This design was run with modified .lib files in place of the original ASAP7 PDK's. Gate delays, capacitances and power were changed (see the excerpt below), so these are not the results of the original ASAP7. The PDK's .lef, .gds and wire RC files are unchanged.

==> src/rtl/seq_check_param.sv <==
// Parametrised serial sequence detector with runtime-loadable pattern,
// overlap/non-overlap modes and a saturating match counter.
// Optional per-bit compare mask is enabled by defining SEQ_CHK_MASK_EN.
module seq_check_param #(
    parameter int               SEQ_W    = 6,
    parameter logic [SEQ_W-1:0] SEQ_INIT = 6'b100110,
    parameter int               CNT_W    = 8
) (
    input  logic             clk,
    input  logic             rst_n,
    input  logic             clr,
    input  logic             pat_ld,
    input  logic [SEQ_W-1:0] pat_in,
`ifdef SEQ_CHK_MASK_EN
    input  logic [SEQ_W-1:0] pat_mask_in,
`endif
    input  logic             overlap,
    input  logic             din_vld,
    input  logic             din,
    output logic             match,
    output logic [CNT_W-1:0] match_cnt,
    output logic             armed
);
    localparam int FILL_W = $clog2(SEQ_W + 1);
    localparam logic [FILL_W-1:0] FILL_FULL = FILL_W'(SEQ_W);
    localparam logic [FILL_W-1:0] FILL_THR  = FILL_W'(SEQ_W - 1);

    logic [SEQ_W-1:0]  pat_reg, pat_next;
    logic [SEQ_W-1:0]  hist_reg, hist_next;
    logic [FILL_W-1:0] fill_reg, fill_next;
    logic              match_reg, match_next;
    logic [CNT_W-1:0]  cnt_reg, cnt_next;
`ifdef SEQ_CHK_MASK_EN
    logic [SEQ_W-1:0]  msk_reg, msk_next;
`endif

    logic [SEQ_W-1:0]  nxt;
    logic [SEQ_W-1:0]  diff;
    logic              hit;
    logic [FILL_W-1:0] fill_inc;
    logic [CNT_W-1:0]  cnt_inc;

    always_ff @(posedge clk or negedge rst_n) begin
        if (!rst_n) begin
            pat_reg   <= SEQ_INIT;
            hist_reg  <= '0;
            fill_reg  <= '0;
            match_reg <= 1'b0;
            cnt_reg   <= '0;
`ifdef SEQ_CHK_MASK_EN
            msk_reg   <= '1;
`endif
        end else begin
            pat_reg   <= pat_next;
            hist_reg  <= hist_next;
            fill_reg  <= fill_next;
            match_reg <= match_next;
            cnt_reg   <= cnt_next;
`ifdef SEQ_CHK_MASK_EN
            msk_reg   <= msk_next;
`endif
        end
    end

    always_comb begin
        nxt  = {hist_reg[SEQ_W-2:0], din};
        diff = nxt ^ pat_reg;
`ifdef SEQ_CHK_MASK_EN
        diff = diff & msk_reg;
`endif
        // Fill gate keeps zero-filled history from matching an all-zero pattern.
        hit      = (fill_reg >= FILL_THR) && (diff == '0);
        fill_inc = (fill_reg == FILL_FULL) ? fill_reg : fill_reg + FILL_W'(1);
        cnt_inc  = (&cnt_reg) ? cnt_reg : cnt_reg + CNT_W'(1);

        pat_next   = pat_reg;
        hist_next  = hist_reg;
        fill_next  = fill_reg;
        match_next = 1'b0;
        cnt_next   = cnt_reg;
`ifdef SEQ_CHK_MASK_EN
        msk_next   = msk_reg;
`endif

        if (clr) begin
            hist_next = '0;
            fill_next = '0;
            cnt_next  = '0;
        end else if (pat_ld) begin
            pat_next  = pat_in;
`ifdef SEQ_CHK_MASK_EN
            msk_next  = pat_mask_in;
`endif
            hist_next = '0;
            fill_next = '0;
        end else if (din_vld) begin
            if (hit) begin
                match_next = 1'b1;
                cnt_next   = cnt_inc;
                if (overlap) begin
                    // Still advance fill so armed rises on the SEQ_W-th bit even when it hits.
                    hist_next = nxt;
                    fill_next = fill_inc;
                end else begin
                    hist_next = '0;
                    fill_next = '0;
                end
            end else begin
                hist_next = nxt;
                fill_next = fill_inc;
            end
        end
    end

    assign match     = match_reg;
    assign match_cnt = cnt_reg;
    assign armed     = (fill_reg == FILL_FULL);

endmodule

==> config.mk <==
export PLATFORM = asap7
export DESIGN_NAME = seq_check_param
export DESIGN_NICKNAME = d
export VERILOG_FILES = /design/src/rtl/seq_check_param.sv
export SDC_FILE = /design/constraint.sdc
export NUM_CORES = 1
export LEC_CHECK = 0
export BC_NLDM_LIB_FILES = /design/modified/asap7sc7p5t_AO_RVT_FF_nldm_211120.lib /design/modified/asap7sc7p5t_INVBUF_RVT_FF_nldm_220122.lib /design/modified/asap7sc7p5t_OA_RVT_FF_nldm_211120.lib /design/modified/asap7sc7p5t_SIMPLE_RVT_FF_nldm_211120.lib /design/modified/asap7sc7p5t_SEQ_RVT_FF_nldm_220123.lib
export BUFFER_PORTS_ARGS = -buffer_cell BUFx4_ASAP7_75t_R
export CAP_MARGIN = 20
export CORE_UTILIZATION = 41
export CORNER = BC
export CTS_BUF_LIST = BUFx8_ASAP7_75t_R BUFx16f_ASAP7_75t_R
export CTS_CLUSTER_DIAMETER = 25
export DETAILED_ROUTE_END_ITERATION = 16
export PLACE_DENSITY = 0.71
export RECOVER_POWER = 25
export SLEW_MARGIN = 10
export SYNTH_ARGS = -nofsm -noshare
export SYNTH_HDL_FRONTEND = slang
export SYNTH_SLANG_ARGS = --single-unit
==> constraint.sdc <==
# times in ps, capacitances in fF
create_clock -name clk -period 340 [get_ports clk]
set_clock_uncertainty 20 [all_clocks]
set_input_delay 17 -clock clk [delete_from_list [all_inputs] [get_ports clk]]
set_output_delay 17 -clock clk [all_outputs]
set_load 5 [all_outputs]
==> asap7_excerpts/config.mk <==
# Some lines of asap7/config.mk
# A value set with ?= is a default, which the design's own settings replace.
export DONT_USE_CELLS          = *x1p*_ASAP7* *xp*_ASAP7*
export DONT_USE_CELLS          += SDF* ICG*
export MIN_ROUTING_LAYER       ?= M2
export MIN_CLK_ROUTING_LAYER   ?= M4
export MAX_ROUTING_LAYER       ?= M7
==> asap7_excerpts/tech.lef <==
# Some lines of asap7/lef/asap7_tech_1x_201209.lef
LAYER M1
  TYPE ROUTING ;
  DIRECTION VERTICAL ;
  PITCH 0.036 ;
  WIDTH 0.018 ;
END M1
LAYER M2
  TYPE ROUTING ;
  DIRECTION HORIZONTAL ;
  WIDTH 0.018 ;
  PITCH 0.045 0.036 ;
END M2
LAYER M3
  TYPE ROUTING ;
  DIRECTION VERTICAL ;
  PITCH 0.036 ;
  WIDTH 0.018 ;
END M3
LAYER M4
  TYPE ROUTING ;
  DIRECTION HORIZONTAL ;
  PITCH 0.048 ;
  WIDTH 0.024 ;
END M4
LAYER M5
  TYPE ROUTING ;
  DIRECTION VERTICAL ;
  PITCH 0.048 ;
  WIDTH 0.024 ;
END M5
LAYER M6
  TYPE ROUTING ;
  DIRECTION HORIZONTAL ;
  PITCH 0.064 ;
  WIDTH 0.032 ;
END M6
LAYER M7
  TYPE ROUTING ;
  DIRECTION VERTICAL ;
  PITCH 0.064 ;
  WIDTH 0.032 ;
  TYPE ROUTING ;
  DIRECTION VERTICAL ;
END M7
# Some lines of asap7/lef/asap7sc7p5t_28_R_1x_220121a.lef
SITE asap7sc7p5t
  CLASS CORE ;
  SIZE 0.054 BY 0.270 ;
END asap7sc7p5t
==> asap7_excerpts/setRC.tcl <==
# Some lines of asap7/setRC.tcl
# kohm/um and fF/um, for estimates until the routed wires are extracted.
set_layer_rc -layer M2 -resistance 4.62311E-02 -capacitance 1.84542E-01
set_layer_rc -layer M3 -resistance 3.63251E-02 -capacitance 1.53955E-01
set_layer_rc -layer M4 -resistance 2.03083E-02 -capacitance 1.89434E-01
set_layer_rc -layer M5 -resistance 1.93005E-02 -capacitance 1.71593E-01
set_layer_rc -layer M6 -resistance 1.18619E-02 -capacitance 1.76146E-01
set_layer_rc -layer M7 -resistance 1.25311E-02 -capacitance 1.47030E-01
set_wire_rc -signal -resistance 3.23151E-02 -capacitance 1.73323E-01
set_wire_rc -clock -resistance 5.13971E-02 -capacitance 1.44549E-01
==> asap7_excerpts/modified/cells.lib <==
/* modified .lib: these are not the original PDK's values */
/* Excerpt of the modified library that the flow read. It holds, for a selection of cell families,
   the type with the most total area after synthesis of run 1. It also covers part of the worst
   setup path after synthesis of run 1. Delay tables are given for some arcs of that path, cut to
   the rows and columns near its slews and loads. Further tables are examples, with their first few
   index points only. Units and nominal conditions, the same in each file, are given once.
   Everything else is left out. */
/* /design/modified/asap7sc7p5t_AO_RVT_FF_nldm_211120.lib (modified) */
library (asap7sc7p5t_AO_RVT_FF_nldm_211120) {
  delay_model : table_lookup;
  capacitive_load_unit (1,ff);
  leakage_power_unit : "1pW";
  time_unit : "1ps";
  voltage_unit : "1V";
  nom_voltage : 0.77;
  lu_table_template (delay_template_7x7_x1) {
    variable_1 : input_net_transition;
    variable_2 : total_output_net_capacitance;
  }
  power_lut_template (power_template_7x7_x1) {
    variable_1 : input_transition_time;
    variable_2 : total_output_net_capacitance;
  }
  cell (AO21x1_ASAP7_75t_R) {
    area : 0.08748;
    leakage_power () {
      value : 93.4972;
    }
    pin (Y) {
      direction : output;
      function : "(A1 * A2) + (B)";
      internal_power () {
        related_pin : "B";
        when : "(!A1 * !A2)";
        rise_power (power_template_7x7_x1) {
          index_1 ("5, 10");
          index_2 ("0.72, 1.44");
          values ( \
            "0.146984, 0.153899", \
            "0.139927, 0.145617" \
          );
        }
      }
    }
    pin (A1) {
      direction : input;
      capacitance : 0.899012;
    }
    pin (A2) {
      direction : input;
      capacitance : 0.919551;
    }
    pin (B) {
      direction : input;
      capacitance : 0.919971;
    }
  }
  cell (AO31x2_ASAP7_75t_R) {
    area : 0.23328;
    pin (Y) {
      direction : output;
      function : "(A1 * A2 * A3) + (B)";
      timing () {
        related_pin : "A1";
        timing_sense : positive_unate;
        timing_type : combinational;
        cell_rise (delay_template_7x7_x1) {
          index_1 ("10, 20");
          index_2 ("1.44, 2.88, 5.76");
          values ( \
            "30.0029, 34.5733, 42.3067", \
            "34.4446, 39.019, 46.8669" \
          );
        }
      }
    }
    pin (A1) {
      direction : input;
      capacitance : 1.79308;
    }
    pin (A2) {
      direction : input;
      capacitance : 1.67862;
    }
    pin (A3) {
      direction : input;
      capacitance : 1.66402;
    }
    pin (B) {
      direction : input;
      capacitance : 1.44416;
    }
  }
}
/* /design/modified/asap7sc7p5t_INVBUF_RVT_FF_nldm_220122.lib (modified) */
library (asap7sc7p5t_INVBUF_RVT_FF_nldm_211120) {
  lu_table_template (delay_template_7x7_x1) {
    variable_1 : input_net_transition;
    variable_2 : total_output_net_capacitance;
  }
  power_lut_template (power_template_7x7_x1) {
    variable_1 : input_transition_time;
    variable_2 : total_output_net_capacitance;
  }
  cell (BUFx12f_ASAP7_75t_R) {
    area : 0.26244;
    pin (Y) {
      direction : output;
      function : "A";
      timing () {
        related_pin : "A";
        timing_sense : positive_unate;
        timing_type : combinational;
        cell_rise (delay_template_7x7_x1) {
          index_1 ("20, 40, 80");
          index_2 ("11.52, 23.04, 46.08");
          values ( \
            "25.7763, 30.4858, 39.0531", \
            "30.8005, 35.5894, 44.2192", \
            "37.3653, 42.2213, 50.8244" \
          );
        }
      }
    }
    pin (A) {
      direction : input;
      capacitance : 2.99201;
    }
  }
  cell (BUFx2_ASAP7_75t_R) {
    area : 0.0729;
    leakage_power () {
      value : 102.635;
    }
    pin (Y) {
      direction : output;
      function : "A";
    }
    pin (A) {
      direction : input;
      capacitance : 0.663598;
    }
  }
  cell (INVx1_ASAP7_75t_R) {
    area : 0.04374;
    leakage_power () {
      value : 38.4871;
    }
    pin (Y) {
      direction : output;
      function : "!A";
      timing () {
        related_pin : "A";
        timing_sense : negative_unate;
        timing_type : combinational;
        cell_rise (delay_template_7x7_x1) {
          index_1 ("5, 10");
          index_2 ("0.72, 1.44");
          values ( \
            "5.86879, 8.10032", \
            "7.5389, 10.0005" \
          );
        }
      }
      internal_power () {
        related_pin : "A";
        rise_power (power_template_7x7_x1) {
          index_1 ("5, 10, 20");
          index_2 ("0.72, 1.44, 2.88");
          values ( \
            "0.237293, 0.24439, 0.250213", \
            "0.228473, 0.232744, 0.237067", \
            "0.231554, 0.233223, 0.234615" \
          );
        }
      }
    }
    pin (A) {
      direction : input;
      capacitance : 0.690553;
    }
  }
}
/* /design/modified/asap7sc7p5t_OA_RVT_FF_nldm_211120.lib (modified) */
library (asap7sc7p5t_OA_RVT_FF_nldm_211120) {
  lu_table_template (delay_template_7x7_x1) {
    variable_1 : input_net_transition;
    variable_2 : total_output_net_capacitance;
  }
  cell (OAI22x1_ASAP7_75t_R) {
    area : 0.1458;
    leakage_power () {
      value : 156.101;
    }
    pin (Y) {
      direction : output;
      function : "(!A1 * !A2) + (!B1 * !B2)";
      timing () {
        related_pin : "A1";
        timing_sense : negative_unate;
        timing_type : combinational;
        cell_rise (delay_template_7x7_x1) {
          index_1 ("5, 10, 20");
          index_2 ("0.72, 1.44, 2.88");
          values ( \
            "6.89566, 8.73821, 12.2913", \
            "7.91399, 9.75114, 13.3477", \
            "9.40453, 11.5762, 15.4607" \
          );
        }
      }
    }
    pin (A1) {
      direction : input;
      capacitance : 1.42519;
    }
    pin (A2) {
      direction : input;
      capacitance : 1.58888;
    }
    pin (B1) {
      direction : input;
      capacitance : 1.31422;
    }
    pin (B2) {
      direction : input;
      capacitance : 1.48662;
    }
  }
}
/* /design/modified/asap7sc7p5t_SIMPLE_RVT_FF_nldm_211120.lib (modified) */
library (asap7sc7p5t_SIMPLE_RVT_FF_nldm_250407) {
  lu_table_template (delay_template_7x7) {
    variable_1 : input_net_transition;
    variable_2 : total_output_net_capacitance;
  }
  cell (AND3x1_ASAP7_75t_R) {
    area : 0.08748;
    cell_leakage_power : 81.8925;
    leakage_power () {
      value : 81.8925;
    }
    pin (Y) {
      direction : output;
      function : "(A * B * C)";
      timing () {
        related_pin : "C";
        timing_sense : positive_unate;
        timing_type : combinational;
        cell_rise (delay_template_7x7) {
          index_1 ("10, 20");
          index_2 ("0.72, 1.44");
          values ( \
            "18.3381, 21.0164", \
            "19.5727, 22.2599" \
          );
        }
      }
    }
    pin (A) {
      direction : input;
      capacitance : 0.627189;
    }
    pin (B) {
      direction : input;
      capacitance : 0.587949;
    }
    pin (C) {
      direction : input;
      capacitance : 0.6196;
    }
  }
  cell (NAND2x1_ASAP7_75t_R) {
    area : 0.08748;
    cell_leakage_power : 76.6739;
    leakage_power () {
      value : 76.6739;
    }
    pin (Y) {
      direction : output;
      function : "(!A) + (!B)";
      timing () {
        related_pin : "A";
        timing_sense : negative_unate;
        timing_type : combinational;
        cell_rise (delay_template_7x7) {
          index_1 ("5, 10, 20");
          index_2 ("0.72, 1.44");
          values ( \
            "7.21209, 9.0742", \
            "8.7364, 10.6096", \
            "11.4337, 13.6625" \
          );
        }
      }
    }
    pin (A) {
      direction : input;
      capacitance : 1.06819;
    }
    pin (B) {
      direction : input;
      capacitance : 1.06974;
    }
  }
  cell (NOR2x1_ASAP7_75t_R) {
    area : 0.08748;
    cell_leakage_power : 55.9649;
    leakage_power () {
      value : 55.9649;
    }
    pin (Y) {
      direction : output;
      function : "(!A * !B)";
    }
    pin (A) {
      direction : input;
      capacitance : 1.59058;
    }
    pin (B) {
      direction : input;
      capacitance : 1.61212;
    }
  }
  cell (NOR3x2_ASAP7_75t_R) {
    area : 0.2916;
    pin (Y) {
      direction : output;
      function : "(!A * !B * !C)";
      timing () {
        related_pin : "A";
        timing_sense : negative_unate;
        timing_type : combinational;
        cell_rise (delay_template_7x7) {
          index_1 ("20, 40, 80");
          index_2 ("5.76, 11.52");
          values ( \
            "18.0045, 26.1623", \
            "22.5098, 32.2877", \
            "28.3996, 40.9421" \
          );
        }
      }
    }
    pin (A) {
      direction : input;
      capacitance : 4.23469;
    }
    pin (B) {
      direction : input;
      capacitance : 4.13974;
    }
    pin (C) {
      direction : input;
      capacitance : 3.84254;
    }
  }
  cell (OR2x2_ASAP7_75t_R) {
    area : 0.08748;
    cell_leakage_power : 169.81;
    leakage_power () {
      value : 169.81;
    }
    pin (Y) {
      direction : output;
      function : "(A) + (B)";
      timing () {
        related_pin : "A";
        timing_sense : positive_unate;
        timing_type : combinational;
        cell_rise (delay_template_7x7) {
          index_1 ("5, 10");
          index_2 ("1.44, 2.88");
          values ( \
            "16.8548, 19.634", \
            "18.6964, 21.4684" \
          );
        }
      }
    }
    pin (A) {
      direction : input;
      capacitance : 0.683202;
    }
    pin (B) {
      direction : input;
      capacitance : 0.68073;
    }
  }
  cell (TIEHIx1_ASAP7_75t_R) {
    area : 0.04374;
    cell_leakage_power : 1.44429;
    leakage_power () {
      value : 1.44429;
    }
    pin (H) {
      direction : output;
      function : "1";
    }
  }
  cell (XOR2x2_ASAP7_75t_R) {
    area : 0.16038;
    cell_leakage_power : 235.003;
    leakage_power () {
      value : 235.003;
    }
    pin (Y) {
      direction : output;
      function : "(A * !B) + (!A * B)";
      timing () {
        related_pin : "B";
        timing_sense : non_unate;
        timing_type : combinational;
        cell_fall (delay_template_7x7) {
          index_1 ("10, 20, 40");
          index_2 ("1.44, 2.88");
          values ( \
            "34.9367, 39.444", \
            "39.0127, 43.5164", \
            "45.8762, 50.4817" \
          );
        }
      }
    }
    pin (A) {
      direction : input;
      capacitance : 0.965951;
    }
    pin (B) {
      direction : input;
      capacitance : 1.04929;
    }
  }
}
/* /design/modified/asap7sc7p5t_SEQ_RVT_FF_nldm_220123.lib (modified) */
library (asap7sc7p5t_SEQ_RVT_FF_nldm_220123) {
  lu_table_template (delay_template_7x7) {
    variable_1 : input_net_transition;
    variable_2 : total_output_net_capacitance;
  }
  power_lut_template (passive_power_template_7x1) {
    variable_1 : input_transition_time;
  }
  cell (DFFASRHQNx1_ASAP7_75t_R) {
    area : 0.37908;
    leakage_power () {
      value : 162.07;
    }
    pin (QN) {
      direction : output;
      function : "IQN";
      timing () {
        related_pin : "CLK";
        timing_sense : non_unate;
        timing_type : rising_edge;
        cell_rise (delay_template_7x7) {
          index_1 ("5, 10");
          index_2 ("2.88, 5.76");
          values ( \
            "43.9901, 53.1842", \
            "45.4417, 54.6339" \
          );
        }
      }
    }
    pin (CLK) {
      direction : input;
      capacitance : 0.477994;
      internal_power () {
        when : "(!D * !RESETN * !SETN * !QN)";
        rise_power (passive_power_template_7x1) {
          index_1 ("5, 10, 20");
          values ( \
            "0.28767, 0.283508, 0.279476" \
          );
        }
      }
    }
    pin (D) {
      direction : input;
      capacitance : 0.592258;
    }
    pin (RESETN) {
      direction : input;
      capacitance : 0.762764;
    }
    pin (SETN) {
      direction : input;
      capacitance : 1.10624;
    }
    ff (IQN,IQNN) {
      clear : "!SETN";
      clocked_on : "CLK";
      next_state : "!D";
      preset : "!RESETN";
    }
  }
}
Results with the modified .lib:
# The excerpt's cells in the synthesized netlist of run 1
# synth_cells_by_type
cell_type	n	total_area_um2
DFFASRHQNx1	23	8.719
AO21x1	10	0.875
INVx1	18	0.787
NOR2x1	9	0.787
OAI22x1	5	0.729
NAND2x1	8	0.700
AND3x1	7	0.612
XOR2x2	3	0.481
AO31x2	2	0.467
BUFx2	4	0.292
NOR3x2	1	0.292
BUFx12f	1	0.262
OR2x2	3	0.262
TIEHIx1	1	0.044
types not in the excerpt (16)	28	3.397
total	123	18.706

# Slew, load and delay along the worst setup path after synthesis of run 1
# No wires, ideal clock.
# synth_path_start
path_kind	register to register
launch_clock_arrival_ps	0.0
# synth_path_arcs
cell_type	pins	edge_in_out	input_transition_ps	load_fF	arc_delay_ps	out_arrival_ps
DFFASRHQNx1	CLK to QN	rise to rise	0.0	3.94	45.9	45.9
XOR2x2	B to Y	rise to fall	31.8	0.77	41.0	86.9
AO221x2	C to Y	fall to fall	12.8	5.38	61.6	148.5
NOR3x2	A to Y	fall to rise	36.7	6.14	22.4	170.9
BUFx12f	A to Y	rise to rise	33.3	12.17	29.4	200.3
AO31x2	A1 to Y	rise to rise	16.7	0.62	30.4	230.7
AND3x1	C to Y	rise to rise	16.3	0.59	18.6	249.3
# synth_capture
t_arrival_ps	249.3
t_required_ps	305.8
path_slack_ps	56.5

Results with the modified .lib:
==> results of run 1 <==
## layout make-up
type / instances / area share
Tap cell: 48 / 0.0569
Inverter: 18 / 0.0320
Multi-Input combinational cell: 76 / 0.350
Clock inverter: 1 / 0.00237
Sequential cell: 23 / 0.355
Timing Repair Buffer: 39 / 0.142
Tie cell: 23 / 0.0409
Clock buffer: 3 / 0.0214
## kinds of logic (layout without fill, tap and decap cells)
kind of cell / Yosys count / after routing
other: 1 / 23
flip-flops: 23 / 23
AND/OR/NAND/NOR: 42 / 42
buffers and inverters: 23 / 61
AO/OA/AOI/OAI: 30 / 30
XOR/XNOR: 4 / 4
## worst register-to-register path: stages, from the launching register on
cell and delay, ps:
DFFASRHQNx1 52, XOR2x2 44, AO221x2 63, NOR3x2 38, AO31x2 48, AND3x1 19
## timing repair
| item | 4_1_cts | 5_1_grt |
|---|---|---|
| resized for setup | 0 | 0 |
| endpoints found under the hold margin | 39 | 0 |
| setup buffers | 0 | 0 |
| hold buffers | 17 | 0 |
## stage by stage
step	instance area (µm²)	instances
after floorplan	19.7	145
after global placement	22.8	210
after detailed placement	22.8	210
after CTS	24.6	231
after global routing	24.6	231
final	24.6	231
## final timing paths
path	slack [ps]	startpoint	cells after the start	end
max	44	hist_reg[2]	5	match_cnt[2]
min	2	pat_ld	4	pat_reg[2]
max reg2reg	44	hist_reg[2]	5	match_cnt[2]
min reg2reg	23	hist_reg[4]	1	hist_reg[4]
max in group asynchronous	243	rst_n	3	pat_reg[5]
min in group asynchronous	11	rst_n	3	match_cnt[6]
## power breakdown
part | total [mW] | switching [mW] | internal [mW]
logic | 0.0374 | 0.0178 | 0.0196
registers | 0.0626 | 0.00475 | 0.0579
clock network | 0.0753 | 0.0328 | 0.0426
## routing by layer
metal  GRT usage  wire length [µm]  vias to the layer above
M2         0.129               133                      744
M1             -                 -                      518
M7             0                 0                        -
M4        0.0150                18                       15
M5        0.0292                17                        0
M3         0.104               158                       56
M6             0                 0                        0
## cells in the final DEF, fill, tap and decap left out, drive strengths merged
master / instances
AO21: 10
OAI22: 5
XNOR2: 1
BUF: 42
OR5: 2
DFFASRHQN: 23
NOR3: 1
AND3: 7
NAND3: 2
AND5: 1
AND4: 4
OA21: 3
AO31: 2
OR3: 2
AOI21: 3
TIEHI: 23
NOR2: 9
NAND2: 8
AND2: 2
OA211: 2
XOR2: 3
AO32: 1
INV: 19
AO221: 2
OR2: 3
OR4: 1
OA31: 1
AOI211: 1
==> metrics.txt, run 1 <==
status completed; # DRC 0; Seq/Total Area, Yosys 0.466; Critical-path top delay cell AO221x2; Root Driver BUFx8; largest net degree at the start of global routing 24; clk sinks 23; CTS max path bufs 2; # IOs 23; power density over cell area 7130 mW/mm²; post-route ant nets 0; DR vias/cell between 5 and 6; pre-CTS WS just under 50 ps; total track usage 0.0565; routability cong. roughly 0.5; Pins Over Slew Limit 0; Die Ht 8.75 µm; Initial Utilization 0.431; slew margin rel. 0.665; largest family of logic cells by synthesized area simple AND/OR/NAND/NOR gates; Vias 1,333; Tcrit/Tclk final 0.870; Mean Syn Cell Area between 0.15 and 0.2 µm²; Synth area leader DFFASRHQNx1; post-synthesis cell type count 30; CTS tree built; XOR/XNOR Fraction of Synth Area 0.0343; post-synthesis cell count between 100 and 150; htree depth 1; delay-heaviest family, CP compound AO/OA/AOI/OAI gates; static leakage roughly 13 nW; layout filler cell count approximately 230; largest cells by area after synthesis DFFASRHQNx1, AO21x1, INVx1; Max Clock Freq 3380 MHz; Area Overhead vs Synth 31.4%; worst-path fanout max 14; setup TNS 0 ps; worst slew pin tran around 110 ps; number of nets in the layout 197; Critical Path End Type register; crit path cell chain XOR2x2 > AO221x2 > NOR3x2 > AO31x2 > AND3x1; Clock Latency Late Sink about 51 ps; Final min period roughly 300 ps; VDD IR max between 2 and 2.5 mV; Buf/Inv on CP 0; MaxCap Viol Count 0; core area 43.4 µm²; final wirelength 328 µm; worst path arrival time around 320 ps; Worst EP required 360 ps; Pwr Total around 180 µW; flops & latches, synth 23; number of flip-flops in the largest register 8; synth warn 1; global-route wire length before repair approximately 560 µm; unrepaired setup endpoints after global routing no; Num CTS Buffers 3; Post-Syn Area about 19 µm²; GRT overflow 0; ratio of cells with drive above 1 in the final layout 0.339; FP Rows 24; post-synthesis simple-gate area fraction 0.224; Post-DP HPWL around 250 µm; first drt pass iteration count 3; synthesized-area fraction occupied by adder cells 0; final core occ 0.567; FFs w/ async S/R, synth 1.00; Worst Path Class, Setup reg2reg; top-count cell post-synth DFFASRHQNx1; CP Launch Type register; clock transition at the registers of the reported paths about 18 ps; area of the multi-input gates between 8 and 9 µm²; post-synth top area share 0.466; initial drt markers 32; Final Hold Vio Count 0; WHS 1.51 ps; die width 8.75 µm; vias in the first global route 1,247; routed len/inst about 1.4 µm; compound-gate portion of the synthesized area 0.202; Crit path largest cell delay 63 ps; commonest cells in the netlist DFFASRHQNx1, INVx1, AO21x1; n_diodes 0; final setup margin 44.1 ps; Port Buffers 22; Top FF cell, synth DFFASRHQNx1; die area around 77 µm²; FF+latch area approximately 8.7 µm²; final setup fails 0; Hold WC Path Type in2reg
Power figures use the tool's default switching activity.
==> inputs of run 2 (changes only) <==
--- a/config.mk
+++ b/config.mk
@@ -13,7 +13,7 @@
 export CTS_BUF_LIST = BUFx8_ASAP7_75t_R BUFx16f_ASAP7_75t_R
 export CTS_CLUSTER_DIAMETER = 25
 export DETAILED_ROUTE_END_ITERATION = 16
-export PLACE_DENSITY = 0.71
+export PLACE_DENSITY = 0.6
 export RECOVER_POWER = 25
 export SLEW_MARGIN = 10
 export SYNTH_ARGS = -nofsm -noshare
Results with the modified .lib:
==> run 2 against run 1 <==
Compared with the run above: global-route usage is essentially flat; clock-buffer cell count stayed put; critical path depth is the same; core utilization about the same; first-iteration DRC count up 13%; routed wire length up 1.2%; sequential power hardly changed.
==> metrics.txt, run 2 (synthesis gave the netlist of run 1 again) <==
status completed; largest net degree at the start of global routing 24; MaxCap Viol Count 0; Num CTS Buffers 3; ratio of cells with drive above 1 in the final layout 0.333; Root Driver BUFx8; die width a little under 9 µm; final setup fails 0; core area between 40 and 50 µm²; CTS tree built; worst reg-to-reg setup slack between 40 and 50 ps; crit path cell chain XOR2x2 > AO221x2 > NOR3x2 > AO31x2 > AND3x1; Crit path largest cell delay 62 ps; power density over cell area 7080 mW/mm²; Post-DP HPWL 251 µm; clk sinks 23; worst slew pin tran 113 ps; commonest non-fill, non-tap cells in the layout DFFASRHQNx1, TIEHIx1, BUFx4, INVx1, BUFx2; Hold WC Path Type in2reg; DR WL M3 roughly 150 µm; Clock Latency Late Sink between 50 and 60 ps; slew margin rel. 0.647; setup TNS 0 ps; clock transition at the registers of the reported paths between 15 and 20 ps; htree depth 1; Tcrit/Tclk final 0.862; vias in the first global route about 1,300; Final Hold Vio Count 0; n_diodes 0; Vias about 1,300; worst setup path end match_cnt[2]; global-route wire length before repair roughly 560 µm; total track usage 0.0566; CP Launch Type register; Worst EP required roughly 360 ps; routed len/inst about 1.4 µm; static leakage around 13 nW; Critical-path top delay cell AO221x2; Worst Path Class, Setup reg2reg; R2R Path End match_cnt[2]; VDD IR max 3.08 mV; first drt pass iteration count 3; die area around 77 µm²; FP Rows 24; initial drt markers 36; Worst R2R Path Depth 5; Max Clock Freq ~3400 MHz; # IOs 23; Die Ht 8.75 µm; CTS max path bufs 2; DR WL M4 about 24 µm; unrepaired setup endpoints after global routing no; number of flip-flops in the largest register 8; routability cong. 0.505; post-route ant nets 0; DR vias/cell around 5.8; Area Overhead vs Synth 31.3%; reg2reg start hist_reg[2]; Critical Path End Type register; worst path arrival time ~310 ps; Final min period ~290 ps; worst-path fanout max 14; Pwr Total roughly 170 µW; GRT overflow 0; Pins Over Slew Limit 0; M2 Wirelength approximately 150 µm; Initial Utilization 0.431; postcts setup bufs 0; final wirelength 332 µm; Worst Setup SP hist_reg[2]; Port Buffers 22; number of nets in the layout 197; final core occ 0.566; # DRC 0
[run 2: changes by cell type in the layout (fill, tap and decap cells not counted)]
cell / change
INVx1: +1
INVx2: -1
[run 2: how the worst min path moves through the flow]
stage / startpoint / endpoint / depth (start not counted)
after CTS: pat_in[3] / pat_reg[3] / 3
final: pat_in[3] / pat_reg[3] / 3
after global placement: rst_n / match_cnt[6] / 1
after floorplan: rst_n / pat_reg[1] / 0
after global routing: pat_in[0] / pat_reg[0] / 3
after detailed placement: rst_n / match_cnt[6] / 1
[run 2: worst max-delay path: cells and delay by family (launching register included)]
| kind | cells | cell delay, ps |
|---|---|---|
| XOR/XNOR | 1 | 41 |
| flip-flops | 1 | 52 |
| AO/OA/AOI/OAI | 2 | 107 |
| AND/OR/NAND/NOR | 2 | 57 |
[run 2: cell type report]
class	count	area, µm²
fill	213	18.8
sequential	23	8.72
multi-input combinational	76	8.60
timing repair buffer	39	3.48
tap	48	1.40
tie	23	1.01
inverter	18	0.787
clock buffer	3	0.525
clock inverter	1	0.0437
[run 2: per-layer routing]
layer / global-route usage / share of wire / vias to the layer above
M2: 0.137 / 0.44 / 764
M6: 0 / 0 / 0
M7: 0 / 0 / -
M1: - / - / 518
M5: 0.0196 / 0.027 / 0
M4: 0.0193 / 0.072 / 11
M3: 0.102 / 0.46 / 52
[run 2: through the flow]
step / cells / hold WS, ps / worst slack (ps) / area [µm²]
final: 231 / 1.18 / 47.1 / 24.6
after global routing: 231 / 1.62 / 40.1 / 24.6
after CTS: 231 / 1.15 / 48.2 / 24.6
after detailed placement: 210 / 18.3 / 50.0 / 22.8
after global placement: 210 / 18.4 / 51.7 / 22.8
after floorplan: 145 / -27.5 / 56.5 / 19.7
[run 2: power breakdown]
part	switching [mW]	leakage [nW]	internal, mW	total [mW]
Clock	0.0317	0.558	0.0422	0.0739
Sequential	0.00484	2.03	0.0579	0.0627
Combinational	0.0177	10.4	0.0196	0.0373
Total	0.0543	13.0	0.120	0.174
[run 2: repair_timing]
item,4_1_cts,5_1_grt
endpoints found under the hold margin,39,0
gates resized for setup,0,0
hold buffers,17,0
==> inputs of run 3 (changes only) <==
==> constraint.sdc (replaced) <==
# times in ps, capacitances in fF
create_clock -name clk -period 370 [get_ports clk]
set_clock_uncertainty 20 [all_clocks]
set_input_delay 18.5 -clock clk [delete_from_list [all_inputs] [get_ports clk]]
set_output_delay 18.5 -clock clk [all_outputs]
set_load 5 [all_outputs]
Results with the modified .lib:
==> run 3 against run 2 <==
Compared with the run above: global-route usage unchanged; sequential power is 8.1% lower; clock-buffer cell count stayed put; worst setup slack better by 30 ps; first-iteration DRC count fell by 14%.
==> metrics.txt, run 3 (synthesis gave the netlist of run 1 again) <==
layout filler cell count roughly 220; first drt pass iteration count 2; vias in the first global route roughly 1,300; # IOs 23; setup TNS 0 ps; clk sinks 23; Post-DP HPWL around 250 µm; top sig layer M5; Port Buffers 22; core area roughly 43 µm²; slew margin rel. 0.657; power density over cell area roughly 6500 mW/mm²; Num CTS Buffers 3; Final min period around 290 ps; n_diodes 0; DR WL M3 153 µm; FP Rows 24; worst path arrival time approximately 310 ps; commonest non-fill, non-tap cells in the layout DFFASRHQNx1, TIEHIx1, BUFx4, INVx1, BUFx2; worst slew pin tran between 100 and 150 ps; final wirelength 331 µm; CTS tree built; Clock Latency Late Sink ~52 ps; Critical Path End Type register; total track usage 0.0566; GRT overflow 0; ratio of cells with drive above 1 in the final layout 0.333; pre-CTS WS 80.0 ps; largest net degree at the start of global routing 24; number of flip-flops in the largest register 8; CP Launch Type register; # DRC 0; initial drt markers 31; DR WL M4 around 24 µm; final setup fails 0; routability cong. between 0.5 and 0.6; Pins Over Slew Limit 0; Die Ht between 8 and 9 µm; htree depth 1; Initial Utilization 0.431; FF+latch area just under 9 µm²; DR vias/cell between 5 and 6; die area about 77 µm²; global-route wire length before repair roughly 570 µm; M2 Wirelength between 100 and 150 µm; Worst EP required about 390 ps; number of nets in the layout 197; clock transition at the registers of the reported paths approximately 18 ps; Area Overhead vs Synth 31.3%; post-route ant nets 0; Worst R2R Path Depth 5; final setup margin around 77 ps; VDD IR max about 2.9 mV; Hold Path Depth 3; Root Driver BUFx8; worst-path fanout max 14; Max Clock Freq between 3000 and 4000 MHz; Tcrit/Tclk final 0.792; Hold WC Path Type in2reg; Vias between 1,000 and 1,500; die width roughly 8.8 µm; WHS around 2.9 ps; area of the multi-input gates roughly 8.6 µm²; MaxCap Viol Count 0; routed len/inst roughly 1.4 µm; status completed; Worst Path Class, Setup reg2reg; unrepaired setup endpoints after global routing no; postcts setup bufs 0; Final Hold Vio Count 0; static leakage 13.0 nW; CTS max path bufs 2
==> run 3: cell counts in the layout (fill, tap and decap cells not counted) <==
No cell type changed its count.
==> run 3: final cells by class <==
cell class	count	area share
Clock buffer	3	0.0214
Clock inverter	1	0.00178
Inverter	18	0.0320
Multi-Input combinational cell	76	0.350
Sequential cell	23	0.355
Tap cell	48	0.0570
Tie cell	23	0.0409
Timing Repair Buffer	39	0.142
==> run 3: report_power, final <==
part           switching (mW)  internal (mW)
registers             0.00444         0.0532
clock network          0.0291         0.0387
logic                  0.0162         0.0180
==> run 3: per-layer routing <==
metal  vias up  GRT usage
M2         756      0.137
M1         518          -
M6           0          0
M7           -          0
M5           0     0.0196
M4          11     0.0188
M3          54      0.102
==> run 3: timing repair <==
action,4_1_cts,5_1_grt
resized for setup,0,0
endpoints found under the hold margin,39,0
hold buffers,17,0
==> run 3: path summary, 6_finish.rpt <==
path / from / to / slack [ps]
worst max-delay path: hist_reg[2] / match_cnt[2] / 77
worst min-delay path: pat_in[3] / pat_reg[3] / 3
worst max register to register: hist_reg[2] / match_cnt[2] / 77
worst min register to register: hist_reg[4] / hist_reg[4] / 22
max in group asynchronous: rst_n / pat_reg[1] / 271
min in group asynchronous: rst_n / fill_reg[2] / 15
==> run 3: per-stage QoR <==
step                      std cells  total power, mW  utilization  instance area (µm²)
after detailed placement        210           0.0886        0.525                 22.8
after floorplan                 145           0.0800            -                 19.7
final                           231            0.160        0.566                 24.6
after global routing            231            0.165        0.566                 24.6
after global placement          210           0.0885        0.525                 22.8
after CTS                       231            0.161        0.566                 24.6
==> run 3: worst max-delay path, stage by stage (launching register included) <==
cell         delay (ps)
DFFASRHQNx1          52
XOR2x2               41
AO221x2              62
NOR3x2               38
AO31x2               45
AND3x1               19
